## config.mk

```make
export PLATFORM = ihp-sg13g2
export DESIGN_NAME = uart_tx_serializer_flat
export DESIGN_NICKNAME = d
export VERILOG_FILES = /design/src/rtl/uart_pkg.sv /design/src/rtl/uart_tx_serializer_if.sv /design/src/rtl/uart_baud_tick.sv /design/src/rtl/uart_tx_serializer.sv /design/src/flat_wrapper.sv
export SDC_FILE = /design/constraint.sdc
export NUM_CORES = 1
export LEC_CHECK = 0
export BUFFER_PORTS_ARGS = -buffer_cell sg13g2_buf_2
export CAP_MARGIN = 25
export CORE_AREA = 17 17 80 83
export CTS_BUF_LIST = sg13g2_buf_4
export DETAILED_ROUTE_END_ITERATION = 8
export DIE_AREA = 0 0 97 100
export GPL_ROUTABILITY_DRIVEN = 0
export PLACE_DENSITY_LB_ADDON = 0.3
export SLEW_MARGIN = 20
export SYNTH_ARGS = -nofsm -noshare
export SYNTH_HDL_FRONTEND = slang
export SYNTH_SLANG_ARGS = --single-unit
```

## constraint.sdc

```tcl
create_clock -name clk -period 2.2 [get_ports clk]
set_clock_uncertainty 0.2 [all_clocks]
set_input_delay 0.22 -clock clk [delete_from_list [all_inputs] [get_ports clk]]
set_output_delay 0.22 -clock clk [all_outputs]
set_load 0.1 [all_outputs]
```

## src/rtl/uart_pkg.sv

```systemverilog
// rtl/uart_pkg.sv - shared UART types and constants, used by both transmit and receive sides
package uart_pkg;

    localparam int UART_DATA_W = 8;

    localparam logic PARITY_MODE_EVEN = 1'b0;
    localparam logic PARITY_MODE_ODD  = 1'b1;

    typedef enum logic [2:0] {
        IDLE,
        START,
        DATA,
        PARITY,
        STOP
    } uart_state_t;

    function automatic logic parity_bit(input logic [UART_DATA_W-1:0] data, input logic odd);
        return (^data) ^ odd;
    endfunction

endpackage

```

## src/rtl/uart_tx_serializer_if.sv

```systemverilog
// rtl/uart_tx_serializer_if.sv - bridge-to-serializer byte request and status signals
interface uart_tx_serializer_if;
    import uart_pkg::*;

    logic                   tx_en;
    logic                   txStart;
    logic [UART_DATA_W-1:0] txData;
    logic                   tx;
    logic                   busy;
    logic                   txDone;
    logic                   err;

    modport master (
        output tx_en, txStart, txData,
        input  tx, busy, txDone, err
    );

    modport slave (
        input  tx_en, txStart, txData,
        output tx, busy, txDone, err
    );

endinterface

```

## src/rtl/uart_baud_tick.sv

```systemverilog
// rtl/uart_baud_tick.sv - free-running bit-period divider with a one-cycle end-of-bit tick
module uart_baud_tick #(
    parameter int CLKS_PER_BIT = 16
) (
    input  logic clk,
    input  logic rst,
    input  logic i_clear,
    output logic o_bit_tick
);

    localparam int CNT_W = $clog2(CLKS_PER_BIT);
    localparam logic [CNT_W-1:0] LAST = CNT_W'(CLKS_PER_BIT - 1);

    logic [CNT_W-1:0] r_cnt;

    always_ff @(posedge clk) begin
        if (rst || i_clear) begin
            r_cnt <= '0;
        end else if (r_cnt == LAST) begin
            r_cnt <= '0;
        end else begin
            r_cnt <= r_cnt + CNT_W'(1);
        end
    end

    assign o_bit_tick = (r_cnt == LAST);

endmodule

```

## src/rtl/uart_tx_serializer.sv

```systemverilog
// rtl/uart_tx_serializer.sv - serializes one start/data/parity/stop frame per bridge byte request
module uart_tx_serializer
    import uart_pkg::*;
#(
    parameter int CLKS_PER_BIT = 16,
    parameter int PARITY_EN    = 0,
    parameter int PARITY_ODD   = 0,
    parameter int STOP_BITS    = 1
) (
    input  logic                 clk,
    input  logic                 rst,
    uart_tx_serializer_if.slave  bus
);

    localparam logic [2:0] LAST_STOP  = 3'(STOP_BITS - 1);
    localparam logic       PAR_ODD    = (PARITY_ODD != 0);
    localparam bit         HAS_PARITY = (PARITY_EN != 0);

    uart_state_t            r_state, w_state_nxt;
    logic [UART_DATA_W-1:0] r_shift, w_shift_nxt;
    logic [2:0]             r_bit_cnt, w_bit_cnt_nxt;
    logic                   r_par, w_par_nxt;
    logic                   r_tx, w_tx_nxt;
    logic                   r_busy, w_busy_nxt;
    logic                   r_done, w_done_nxt;
    logic                   r_err, w_err_nxt;
    logic                   r_start_q;
    logic                   w_req;
    logic                   w_accept;
    logic                   w_bit_tick;

    // Only a rising edge of the request level counts, so a held level sends one frame.
    assign w_req    = bus.txStart & ~r_start_q;
    assign w_accept = w_req & bus.tx_en & (r_state == IDLE);

    uart_baud_tick #(
        .CLKS_PER_BIT (CLKS_PER_BIT)
    ) u_baud (
        .clk        (clk),
        .rst        (rst),
        .i_clear    (w_accept),
        .o_bit_tick (w_bit_tick)
    );

    always_ff @(posedge clk) begin
        if (rst) begin
            r_state   <= IDLE;
            r_shift   <= '0;
            r_bit_cnt <= '0;
            r_par     <= 1'b0;
            r_tx      <= 1'b1;
            r_busy    <= 1'b0;
            r_done    <= 1'b0;
            r_err     <= 1'b0;
            r_start_q <= 1'b0;
        end else begin
            r_state   <= w_state_nxt;
            r_shift   <= w_shift_nxt;
            r_bit_cnt <= w_bit_cnt_nxt;
            r_par     <= w_par_nxt;
            r_tx      <= w_tx_nxt;
            r_busy    <= w_busy_nxt;
            r_done    <= w_done_nxt;
            r_err     <= w_err_nxt;
            r_start_q <= bus.txStart;
        end
    end

    always_comb begin
        w_state_nxt   = r_state;
        w_shift_nxt   = r_shift;
        w_bit_cnt_nxt = r_bit_cnt;
        w_par_nxt     = r_par;
        w_tx_nxt      = r_tx;
        w_busy_nxt    = r_busy;
        w_done_nxt    = 1'b0;
        w_err_nxt     = w_req & r_busy;
        case (r_state)
            IDLE: begin
                w_tx_nxt = 1'b1;
                if (w_accept) begin
                    w_state_nxt   = START;
                    w_shift_nxt   = bus.txData;
                    w_par_nxt     = parity_bit(bus.txData, PAR_ODD);
                    w_bit_cnt_nxt = '0;
                    w_tx_nxt      = 1'b0;
                    w_busy_nxt    = 1'b1;
                end
            end
            START: begin
                if (w_bit_tick) begin
                    w_state_nxt = DATA;
                    w_tx_nxt    = r_shift[0];
                end
            end
            DATA: begin
                if (w_bit_tick) begin
                    w_shift_nxt   = r_shift >> 1;
                    w_bit_cnt_nxt = r_bit_cnt + 3'd1;
                    if (r_bit_cnt == 3'd7) begin
                        w_state_nxt = HAS_PARITY ? PARITY : STOP;
                        w_tx_nxt    = HAS_PARITY ? r_par : 1'b1;
                    end else begin
                        w_tx_nxt = r_shift[1];
                    end
                end
            end
            PARITY: begin
                if (w_bit_tick) begin
                    w_state_nxt = STOP;
                    w_tx_nxt    = 1'b1;
                end
            end
            STOP: begin
                // The bit counter wrapped to 0 leaving DATA and now counts stop bits.
                if (w_bit_tick) begin
                    if (r_bit_cnt == LAST_STOP) begin
                        w_state_nxt   = IDLE;
                        w_bit_cnt_nxt = '0;
                        w_busy_nxt    = 1'b0;
                        w_done_nxt    = 1'b1;
                    end else begin
                        w_bit_cnt_nxt = r_bit_cnt + 3'd1;
                    end
                end
            end
            default: begin
                w_state_nxt = IDLE;
                w_tx_nxt    = 1'b1;
                w_busy_nxt  = 1'b0;
            end
        endcase
    end

    assign bus.tx     = r_tx;
    assign bus.busy   = r_busy;
    assign bus.txDone = r_done;
    assign bus.err    = r_err;

endmodule

```

## src/flat_wrapper.sv

```systemverilog
// flat-port wrapper written by rule: the top's interface ports become plain ports
module uart_tx_serializer_flat import uart_pkg::*;
#(
    parameter int CLKS_PER_BIT = 16,
    parameter int PARITY_EN    = 0,
    parameter int PARITY_ODD   = 0,
    parameter int STOP_BITS    = 1
)
  (clk, rst, bus_tx_en, bus_txStart, bus_txData, bus_tx, bus_busy, bus_txDone, bus_err);
  uart_tx_serializer_if bus_i ();
  input  logic clk;
  input  logic rst;
  input wire logic [$bits(bus_i.tx_en)-1:0] bus_tx_en;
  input wire logic [$bits(bus_i.txStart)-1:0] bus_txStart;
  input wire logic [$bits(bus_i.txData)-1:0] bus_txData;
  output wire logic [$bits(bus_i.tx)-1:0] bus_tx;
  output wire logic [$bits(bus_i.busy)-1:0] bus_busy;
  output wire logic [$bits(bus_i.txDone)-1:0] bus_txDone;
  output wire logic [$bits(bus_i.err)-1:0] bus_err;
  assign bus_i.tx_en = bus_tx_en;
  assign bus_i.txStart = bus_txStart;
  assign bus_i.txData = bus_txData;
  assign bus_tx = bus_i.tx;
  assign bus_busy = bus_i.busy;
  assign bus_txDone = bus_i.txDone;
  assign bus_err = bus_i.err;
  uart_tx_serializer #(.CLKS_PER_BIT(CLKS_PER_BIT), .PARITY_EN(PARITY_EN), .PARITY_ODD(PARITY_ODD), .STOP_BITS(STOP_BITS)) u_core (.clk(clk), .rst(rst), .bus(bus_i));
endmodule
```

* Word level (Yosys, flattened, before mapping)
Index checks and enable logic that the tools add are counted.
** Cells by class
- $add $sub $neg :: 2
- Equality and inequality tests :: 13
- Multiplexer cells :: 27
- Bitwise gates (word level) :: 8
- Reductions and logical operators :: 13
** Operator list (number)
- $mux 3 :: 11
- $mux 8 :: 2
- $pmux 8 s2 :: 1
- $pmux 3 s5 :: 1
- $reduce_and 4->1 :: 3
- $ne 2x2->1 const B :: 5
- $mux 1 :: 9
- $pmux 3 s3 :: 1
- $reduce_and 7->1 :: 1
- $eq 3x2->1 const B :: 2
- $eq 3x3->1 const B :: 2
- $logic_not 3->1 :: 2
- $reduce_or 3->1 :: 2
- $pmux 1 s5 :: 1
- $add 4x1->4 const B :: 1
- $and 1x1->1 :: 4
- $eq 4x4->1 const B :: 1
- $ne 2x1->1 const B :: 2
- $not 1->1 :: 4
- $add 3x1->3 const B :: 1
- $eq 3x1->1 const B :: 1
- $pmux 1 s3 :: 1
- $reduce_and 3->1 :: 1
- $reduce_bool 3->1 :: 1
- other kinds (3) :: 3
** Storage, ports and cells
- Flip-flop bits (word level) :: 23
- Input bits :: 12
- Output and inout bits :: 4

* Logic depth before layout (Yosys ltp)
Gate-level depths: netlist of the first run.
- Depth after elaboration :: 6
- Mapped depth :: 6
- Depth with buffers taken out :: 5

* Hierarchy
A second synthesis of the first run with hierarchy kept.
** Second synthesis, totals
- Cell total of the unflattened synthesis :: 144
- Area total of the unflattened synthesis :: 2291.5 um2
** Modules (own cells, without submodules)
- uart_tx_serializer :: times used 1, cells an instance 128, area an instance 1972.2 um2, seq. area each 930.8 um2
- uart_baud_tick :: times used 1, cells an instance 16, area an instance 319.3 um2, seq. area each 196.0 um2

* Least setup slack after synthesis of the first run
OpenSTA, ideal clock, no wires.
- Kind :: reg-to-reg
- Start :: reg u_core.u_baud.r_cnt[0]
- End :: reg u_core.r_shift[0]
- Setup time :: 0.119 ns
- Arrival time :: 0.956 ns
- Required time :: 1.881 ns
- Path slack :: 0.925 ns
- Cell stages (with the launch flop) :: 7
- Period minus slack after synthesis :: 1.275 ns
- Cells stage by stage :: dfrbpq_1 nand4_1 mux2_1 nor2b_2 buf_8 mux2_1 nor2b_1
** Between the ends
- Longest elaborated chain between the ends :: 3
** Ends and longest elaborated chain
- start, declared :: line uart_baud_tick.sv:14 : logic [CNT_W-1:0] r_cnt;
- start signal, assigned :: line uart_baud_tick.sv:22 : r_cnt <= r_cnt + CNT_W'(1);
- $eq 4x4->1 :: line uart_baud_tick.sv:26 : assign o_bit_tick = (r_cnt == LAST);
- $ne 2x2->1 (no line)
- $reduce_and 3->1 (no line)
- end signal, assigned :: line uart_tx_serializer.sv:58 : r_shift <= w_shift_nxt;
- end, declared :: line uart_tx_serializer.sv:20 : logic [UART_DATA_W-1:0] r_shift, w_shift_nxt;
No other way between the ends.
A chain may end at the register's enable or synchronous reset.

* Worst setup path after layout of the first run
- Start :: in bus_txStart
- End :: reg u_core.r_shift[0]
** Between the ends
- Longest elaborated chain between the ends :: 5
** Ends and longest elaborated chain
- start, declared :: line flat_wrapper.sv:14 : input wire logic [$bits(bus_i.txStart)-1:0] bus_txStart;
- $and 1x1->1 :: line uart_tx_serializer.sv:33 : assign w_req = bus.txStart & ~r_start_q;
- $and 1x1->1 (2 in series) :: line uart_tx_serializer.sv:34 : assign w_accept = w_req & bus.tx_en & (r_state == IDLE);
- $ne 2x2->1 (no line)
- $reduce_and 3->1 (no line)
No other way between the ends.

==> impl_metrics.ini, run 1 <==
[worst_setup_path]
rrSetupSlack_ns = 0.68
cp_common_cell = mux2_1
slowest_delay_ns = 0.35
reg2reg_to = u_core.r_shift[0]
worstSetupEndpointType = register
cp_max_fo = 8
cp.required_ns = 2.07
crit_type = in -> reg
r2r_start = u_core.u_baud.r_cnt[0]
crit_arrival_ns = 1.48
worstSetupStartpointType = input port
path_cells = dlygate4sd3_1 > buf_2 > nand3b_1 > mux2_1 > nor2b_2 > mux2_1 > nor2b_1
rr_worst_depth = 5
slowest_stage = dlygate4sd3_1

[synthesis]
yosys-top-cells-count = dfrbpq_1 (23), mux2_1 (19), nor2b_1 (13)
syn_avg_cell_area_um2 = 18.2
ys_warn_count = 1
yosysSeqAreaShare_pct = 48.5
synth_area_leaders = dfrbpq_1 (48%), mux2_1 (15%), nor2b_1 (5.1%)
netlist.area_leader.share_pct = 48.5
syn-cell-area_um2 = 2320
yosys.cell_types.count = 31
synthCells = 128
synth_flop_cell = dfrbpq_1
ys_seq_elements = 23
yosys.area.top_type = dfrbpq_1
yosysMostFrequentCell = dfrbpq_1

[drt]
vias = 990
drcViolationCount = 0
metal4_length_um = 162
maxUsedRoutingLayer = Metal4
wl_metal2_mm = 1.88
dr.first_iter.drc_count = 79
dr.pass1.iters = 4
wl_metal3_mm = 1.52
ant_nets = 0
via_per_inst = 5.72
wl_per_cell_um = 20.6
wl_mm = 3.57

[cts]
cts_buffers = 5
cts_tree = built
clockBufferDepth = 2
clk_pin_slew_worst_paths_ns = 0.05
clock-sinks = 23
cts-resized-gates = 0
ctsHtreeMaxLevel = 2
clk_latency_ns = 0.19
cts-root-buf = buf_4

[outcome]
status = completed

[global_routing]
track_usage_pct = 5.94
grt_max_degree = 9
grt_first_pass_wirelength_mm = 6.15
antenna_found_initial = 0
overflow = 0
grt_pass1_vias = 1008

[finish]
num_antenna_cells = 0
seq_area_um2 = 1130
final_core_util_pct = 71.3
syn2layout_area_growth_pct = 15.8
finalNetCount = 186
fin_area_um2 = 2690
drive_above_1_share_pct = 13.9
multiInputGateArea_um2 = 1090
fillers = 173

[die]
die_y_um = 100
start_util_pct = 61.6
dieArea_um2 = 9700
core-area_um2 = 3770
dieWidth_um = 97
taps = 0
placementRows = 16
io_pins = 16

[sta]
period_minus_slack_ns = 1.61
setup_viol = 0
drv_fanout = 0
worstMarginPinSlew_ns = 0.267
max-slew-margin-rel_pct = 89.3
final.period_utilization_pct = 73.4
maxSlewViolCount = 0
hold_viol = 0
rsz0062_at_grt = no
fmax_mhz = 620
setup-tns-final_ns = 0
fin_ws_ns = 0.586

[run]
maxCapViolations = 0

[hold_path]
min_to = u_core.bus.err
holdCritStartpoint = u_core.r_start_q
whs_path_depth = 1
hold_class = reg -> reg

[placement]
placed_cell_area_um2 = 2580
pre_cts_slack_ns = 0.696
port-buffer-count = 15
dp_hpwl_mm = 2.78

[power_and_ir_drop]
cellPowerDensity_nw_per_um2 = 320
ir_worst_vdd_uv = 1800
totalPowerFinal_uw = 862
switching_share_pct = 16.9
switchingPower_uw = 146
pwr-share-comb_pct = 11.0
clkPwrFrac_pct = 19.9
p_int_uw = 716
p_seq_share_pct = 69.1
p_leak_nw = 83.3
[cells by family (layout without fill, tap and decap cells)]
kind of cell	count (synthesis)	count (layout)	share of synthesized area, %
AOI/OAI and AO/OA	15	15	6.40
muxes	19	19	14.8
other	1	23	0.312
buffers and inverters	10	33	4.53
and+or+nand+nor	55	55	22.3
DFF	23	23	48.5
xor gates and xnor gates	5	5	3.12
[state kept, by name, indices dropped and copies added (netlist names)]
| name | cells |
|---|---|
| u_core.bus.txDone | 1 |
| u_core.r_bit_cnt | 3 |
| u_core.bus.busy | 1 |
| u_core.bus.err | 1 |
| u_core.r_state | 3 |
| u_core.u_baud.r_cnt | 4 |
| u_core.r_shift | 8 |
| u_core.bus.tx | 1 |
| u_core.r_start_q | 1 |
[cells in the final DEF, fill, tap and decap left out]
cell type       n
a21o_1          3
a21oi_1         7
a22oi_1         1
and2_1          2
and3_1          1
and4_1          1
buf_1           6
buf_2          15
buf_4           5
dfrbpq_1       23
dlygate4sd3_1   2
inv_1           5
mux2_1         19
nand2_1         4
nand2_2         1
nand2b_1        1
nand3_1         5
nand3b_1        3
nand4_1         1
nor2_1          8
nor2_2          1
nor2b_1        13
nor2b_2         1
nor3_1          8
nor3_2          1
nor4_1          3
o21ai_1         4
or2_1           1
tiehi          23
xnor2_1         3
xor2_1          2
[critical path: cells and delay by family]
family	cells	cell delay (ns)
simple gates	3	0.45
buf+inv	2	0.43
mux	2	0.39
[power by group through the flow]
stage	registers, mW	logic (mW)	clock network [mW]
floorplan	0.611	0.0645	0
global route	0.597	0.103	0.198
finish	0.596	0.0947	0.171
global placement	0.602	0.0890	0
CTS	0.595	0.0941	0.178
detailed placement	0.603	0.0914	0
[worst max-delay path by stage]
stage / from / to / slack (ns) / depth (start not counted)
after global routing: bus_txStart / u_core.r_bit_cnt[0] / 0.51 / 7
after floorplan: u_core.u_baud.r_cnt[0] / u_core.r_shift[0] / 0.93 / 6
after detailed placement: u_core.u_baud.r_cnt[0] / u_core.r_shift[0] / 0.70 / 5
after CTS: bus_txStart / u_core.r_shift[0] / 0.60 / 7
final: bus_txStart / u_core.r_shift[0] / 0.59 / 7
after global placement: u_core.u_baud.r_cnt[0] / u_core.r_shift[4] / 0.74 / 5
[stage by stage]
step                      hold WS [ns]  instances
after CTS                       0.0735        173
after global placement          0.0449        165
after global routing             0.106        173
final                           0.0729        173
after detailed placement        0.0594        165
after floorplan                 0.0349        150
[cell type report]
| class | count | area share, % |
|---|---|---|
| Clock buffer | 5 | 2.70 |
| Tie cell | 23 | 6.20 |
| Timing Repair Buffer | 23 | 7.89 |
| Clock inverter | 1 | 0.202 |
| Sequential cell | 23 | 41.9 |
| Inverter | 4 | 0.809 |
| Multi-Input combinational cell | 94 | 40.3 |
[repair_timing]
item	CTS	global route
hold buffers	2	0
setup endpoints to repair	0	0
hold endpoints to repair	4	0
setup buffers	0	0
[layer usage]
metal,global-route usage [%],vias to the layer above
Metal3,8.93,34
Metal1,-,531
Metal2,15.9,425
Metal5,0,-
Metal4,0,0
No activity file was read; power rests on OpenSTA's default activity.
==> run 2, diff against run 1 <==
Settings changed: CORE_AREA 17 17 80 83 to unset, CORE_MARGIN set to 17, CORE_UTILIZATION set to 53, DIE_AREA 0 0 97 100 to unset.
Clock period 2.2 ns to 1.33 ns, I/O delays scaled along.
==> impl_metrics.ini, run 2 (synthesis results as in run 1) <==
[drt]
via_per_inst = 5.30
wl_metal3_mm = 1.36
dr.pass1.iters = 4
wl_mm = 3.58
drcViolationCount = 0
dr.first_iter.drc_count = 57
wl_per_cell_um = 19.5
ant_nets = 0
metal4_length_um = 54
vias = 976
wl_metal2_mm = 2.17

[finish]
fin_area_um2 = 2820
layout_commonest_cell = tiehi
fillers = 215
multiInputGateArea_um2 = 1100
drive_above_1_share_pct = 18.5
largest_reg_flops = 8
seq_area_um2 = 1130
num_antenna_cells = 0
reg_top3 = u_core.r_shift: 8 flops, u_core.u_baud.r_cnt: 4 flops
regMostFlops = u_core.r_shift
syn2layout_area_growth_pct = 21.2
finalNetCount = 197
final_cell_mix = tiehi (23), dfrbpq_1 (22), mux2_1 (19), buf_2 (19), nor2b_1 (13)

[die]
start_util_pct = 55.0
dieWidth_um = 100
placementRows = 17
taps = 0
io_pins = 16
die_y_um = 100
core-area_um2 = 4230
dieArea_um2 = 10000

[worst_setup_path]
crit_buf_inv = 0
path_cells = nor2_2 > xnor2_1 > a21o_1 > nand3b_1 > mux2_1
worstSetupStartpointType = register
slowest_stage = dfrbpq_1
cp_max_fo = 7
slowest_delay_ns = 0.25
critPathTopFamily = simple AND/OR/NAND/NOR gates
cp.required_ns = 1.20
worstSetupEndpointType = register
crit_type = reg -> reg
crit_arrival_ns = 1.13

[global_routing]
antenna_found_initial = 0
overflow = 0
grt_max_degree = 9
grt_first_pass_wirelength_mm = 5.87
track_usage_pct = 5.38
grt_pass1_vias = 1017

[run]
maxCapViolations = 0

[hold_path]
hold_class = in -> reg

[cts]
clk_latency_ns = 0.19
clockBufferDepth = 2
ctsHtreeMaxLevel = 2
clk_pin_slew_worst_paths_ns = 0.04
cts_tree = built
clock-sinks = 23
cts_setup_buffers = 0
cts-root-buf = buf_4
cts_buffers = 5

[placement]
placed_cell_area_um2 = 2680
dp_hpwl_mm = 2.75
port-buffer-count = 15

[sta]
rsz0062_at_grt = no
maxSlewViolCount = 0
drv_fanout = 0
worstMarginPinSlew_ns = 0.214
period_minus_slack_ns = 1.26
max-slew-margin-rel_pct = 91.5
fmax_mhz = 794
setup-tns-final_ns = 0
setup_viol = 0
hold_viol = 0
final.period_utilization_pct = 94.7

[power_and_ir_drop]
clkPwrFrac_pct = 19.8
cellPowerDensity_nw_per_um2 = 511
switching_share_pct = 16.9
switchingPower_uw = 244
ir_worst_vdd_uv = 2550
p_int_mw = 1.19
pwr-share-comb_pct = 11.9
p_leak_nw = 103
p_seq_share_pct = 68.3

[outcome]
status = completed
run 2: cell types whose count changed in the layout (fill, tap and decap cells not counted), sizes merged:
cell / previous run / this run
buf: 26 / 37
run 2: worst reg2reg max path, stage delays in order, from the launching register on:
cell      delay [ns]
dfrbpq_1        0.25
nor2_2          0.15
xnor2_1         0.12
a21o_1          0.09
nand3b_1        0.16
mux2_1          0.18
run 2: final timing paths:
kind | startpoint | endpoint | slack (ns) | depth (start not counted)
hold reg to reg | u_core.r_start_q | u_core.bus.err | 0.07 | 1
setup / recovery | u_core.r_state[1] | u_core.r_state[1] | 0.07 | 5
hold / removal | bus_txStart | u_core.bus.busy | 0.06 | 5
setup reg to reg | u_core.r_state[1] | u_core.r_state[1] | 0.07 | 5
run 2: final cells by class:
cell class              count  share of cell area, %
clock buffers               5                   2.58
clock inverters             1                  0.193
inverters                   4                  0.773
multi-input cells          94                   39.0
flip-flops and latches     23                   40.1
tie cells                  23                   5.93
repair buffers             34                   11.5
run 2: per-stage QoR:
| step | util (%) | hold WS, ns | std cells | setup WS, ns | power [mW] |
|---|---|---|---|---|---|
| finish | 66.6 | 0.0590 | 184 | 0.0707 | 1.44 |
| global route | 66.6 | 0.0609 | 184 | 0.00303 | 1.50 |
| CTS | 66.0 | 0.0457 | 184 | 0.0293 | 1.44 |
| detailed placement | 63.4 | 0.0554 | 176 | 0.0429 | 1.16 |
| global placement | 63.4 | 0.0504 | 176 | 0.0777 | 1.15 |
| floorplan | - | 0.0296 | 150 | 0.0552 | 1.12 |
run 2: power by group through the flow:
stage / Sequential [mW] / Clock [mW] / Combinational, mW
final: 0.983 / 0.285 / 0.171
after global placement: 0.994 / 0 / 0.159
after CTS: 0.982 / 0.293 / 0.166
after global routing: 0.985 / 0.324 / 0.186
after floorplan: 1.01 / 0 / 0.107
after detailed placement: 0.994 / 0 / 0.162
run 2: timing repair:
| action | 4_1_cts | 5_1_grt |
|---|---|---|
| resized for setup | 0 | 8 |
| endpoints found under the hold margin | 3 | 0 |
| endpoints found under the setup margin | 0 | 10 |
| hold buffers | 2 | 0 |
run 2: layer usage:
metal | global-route usage (%) | share of wire [%] | up-vias
Metal5 | 0 | 0 | -
Metal4 | 0 | 1.5 | 0
Metal1 | - | - | 552
Metal3 | 7.92 | 38 | 12
Metal2 | 14.4 | 60 | 412
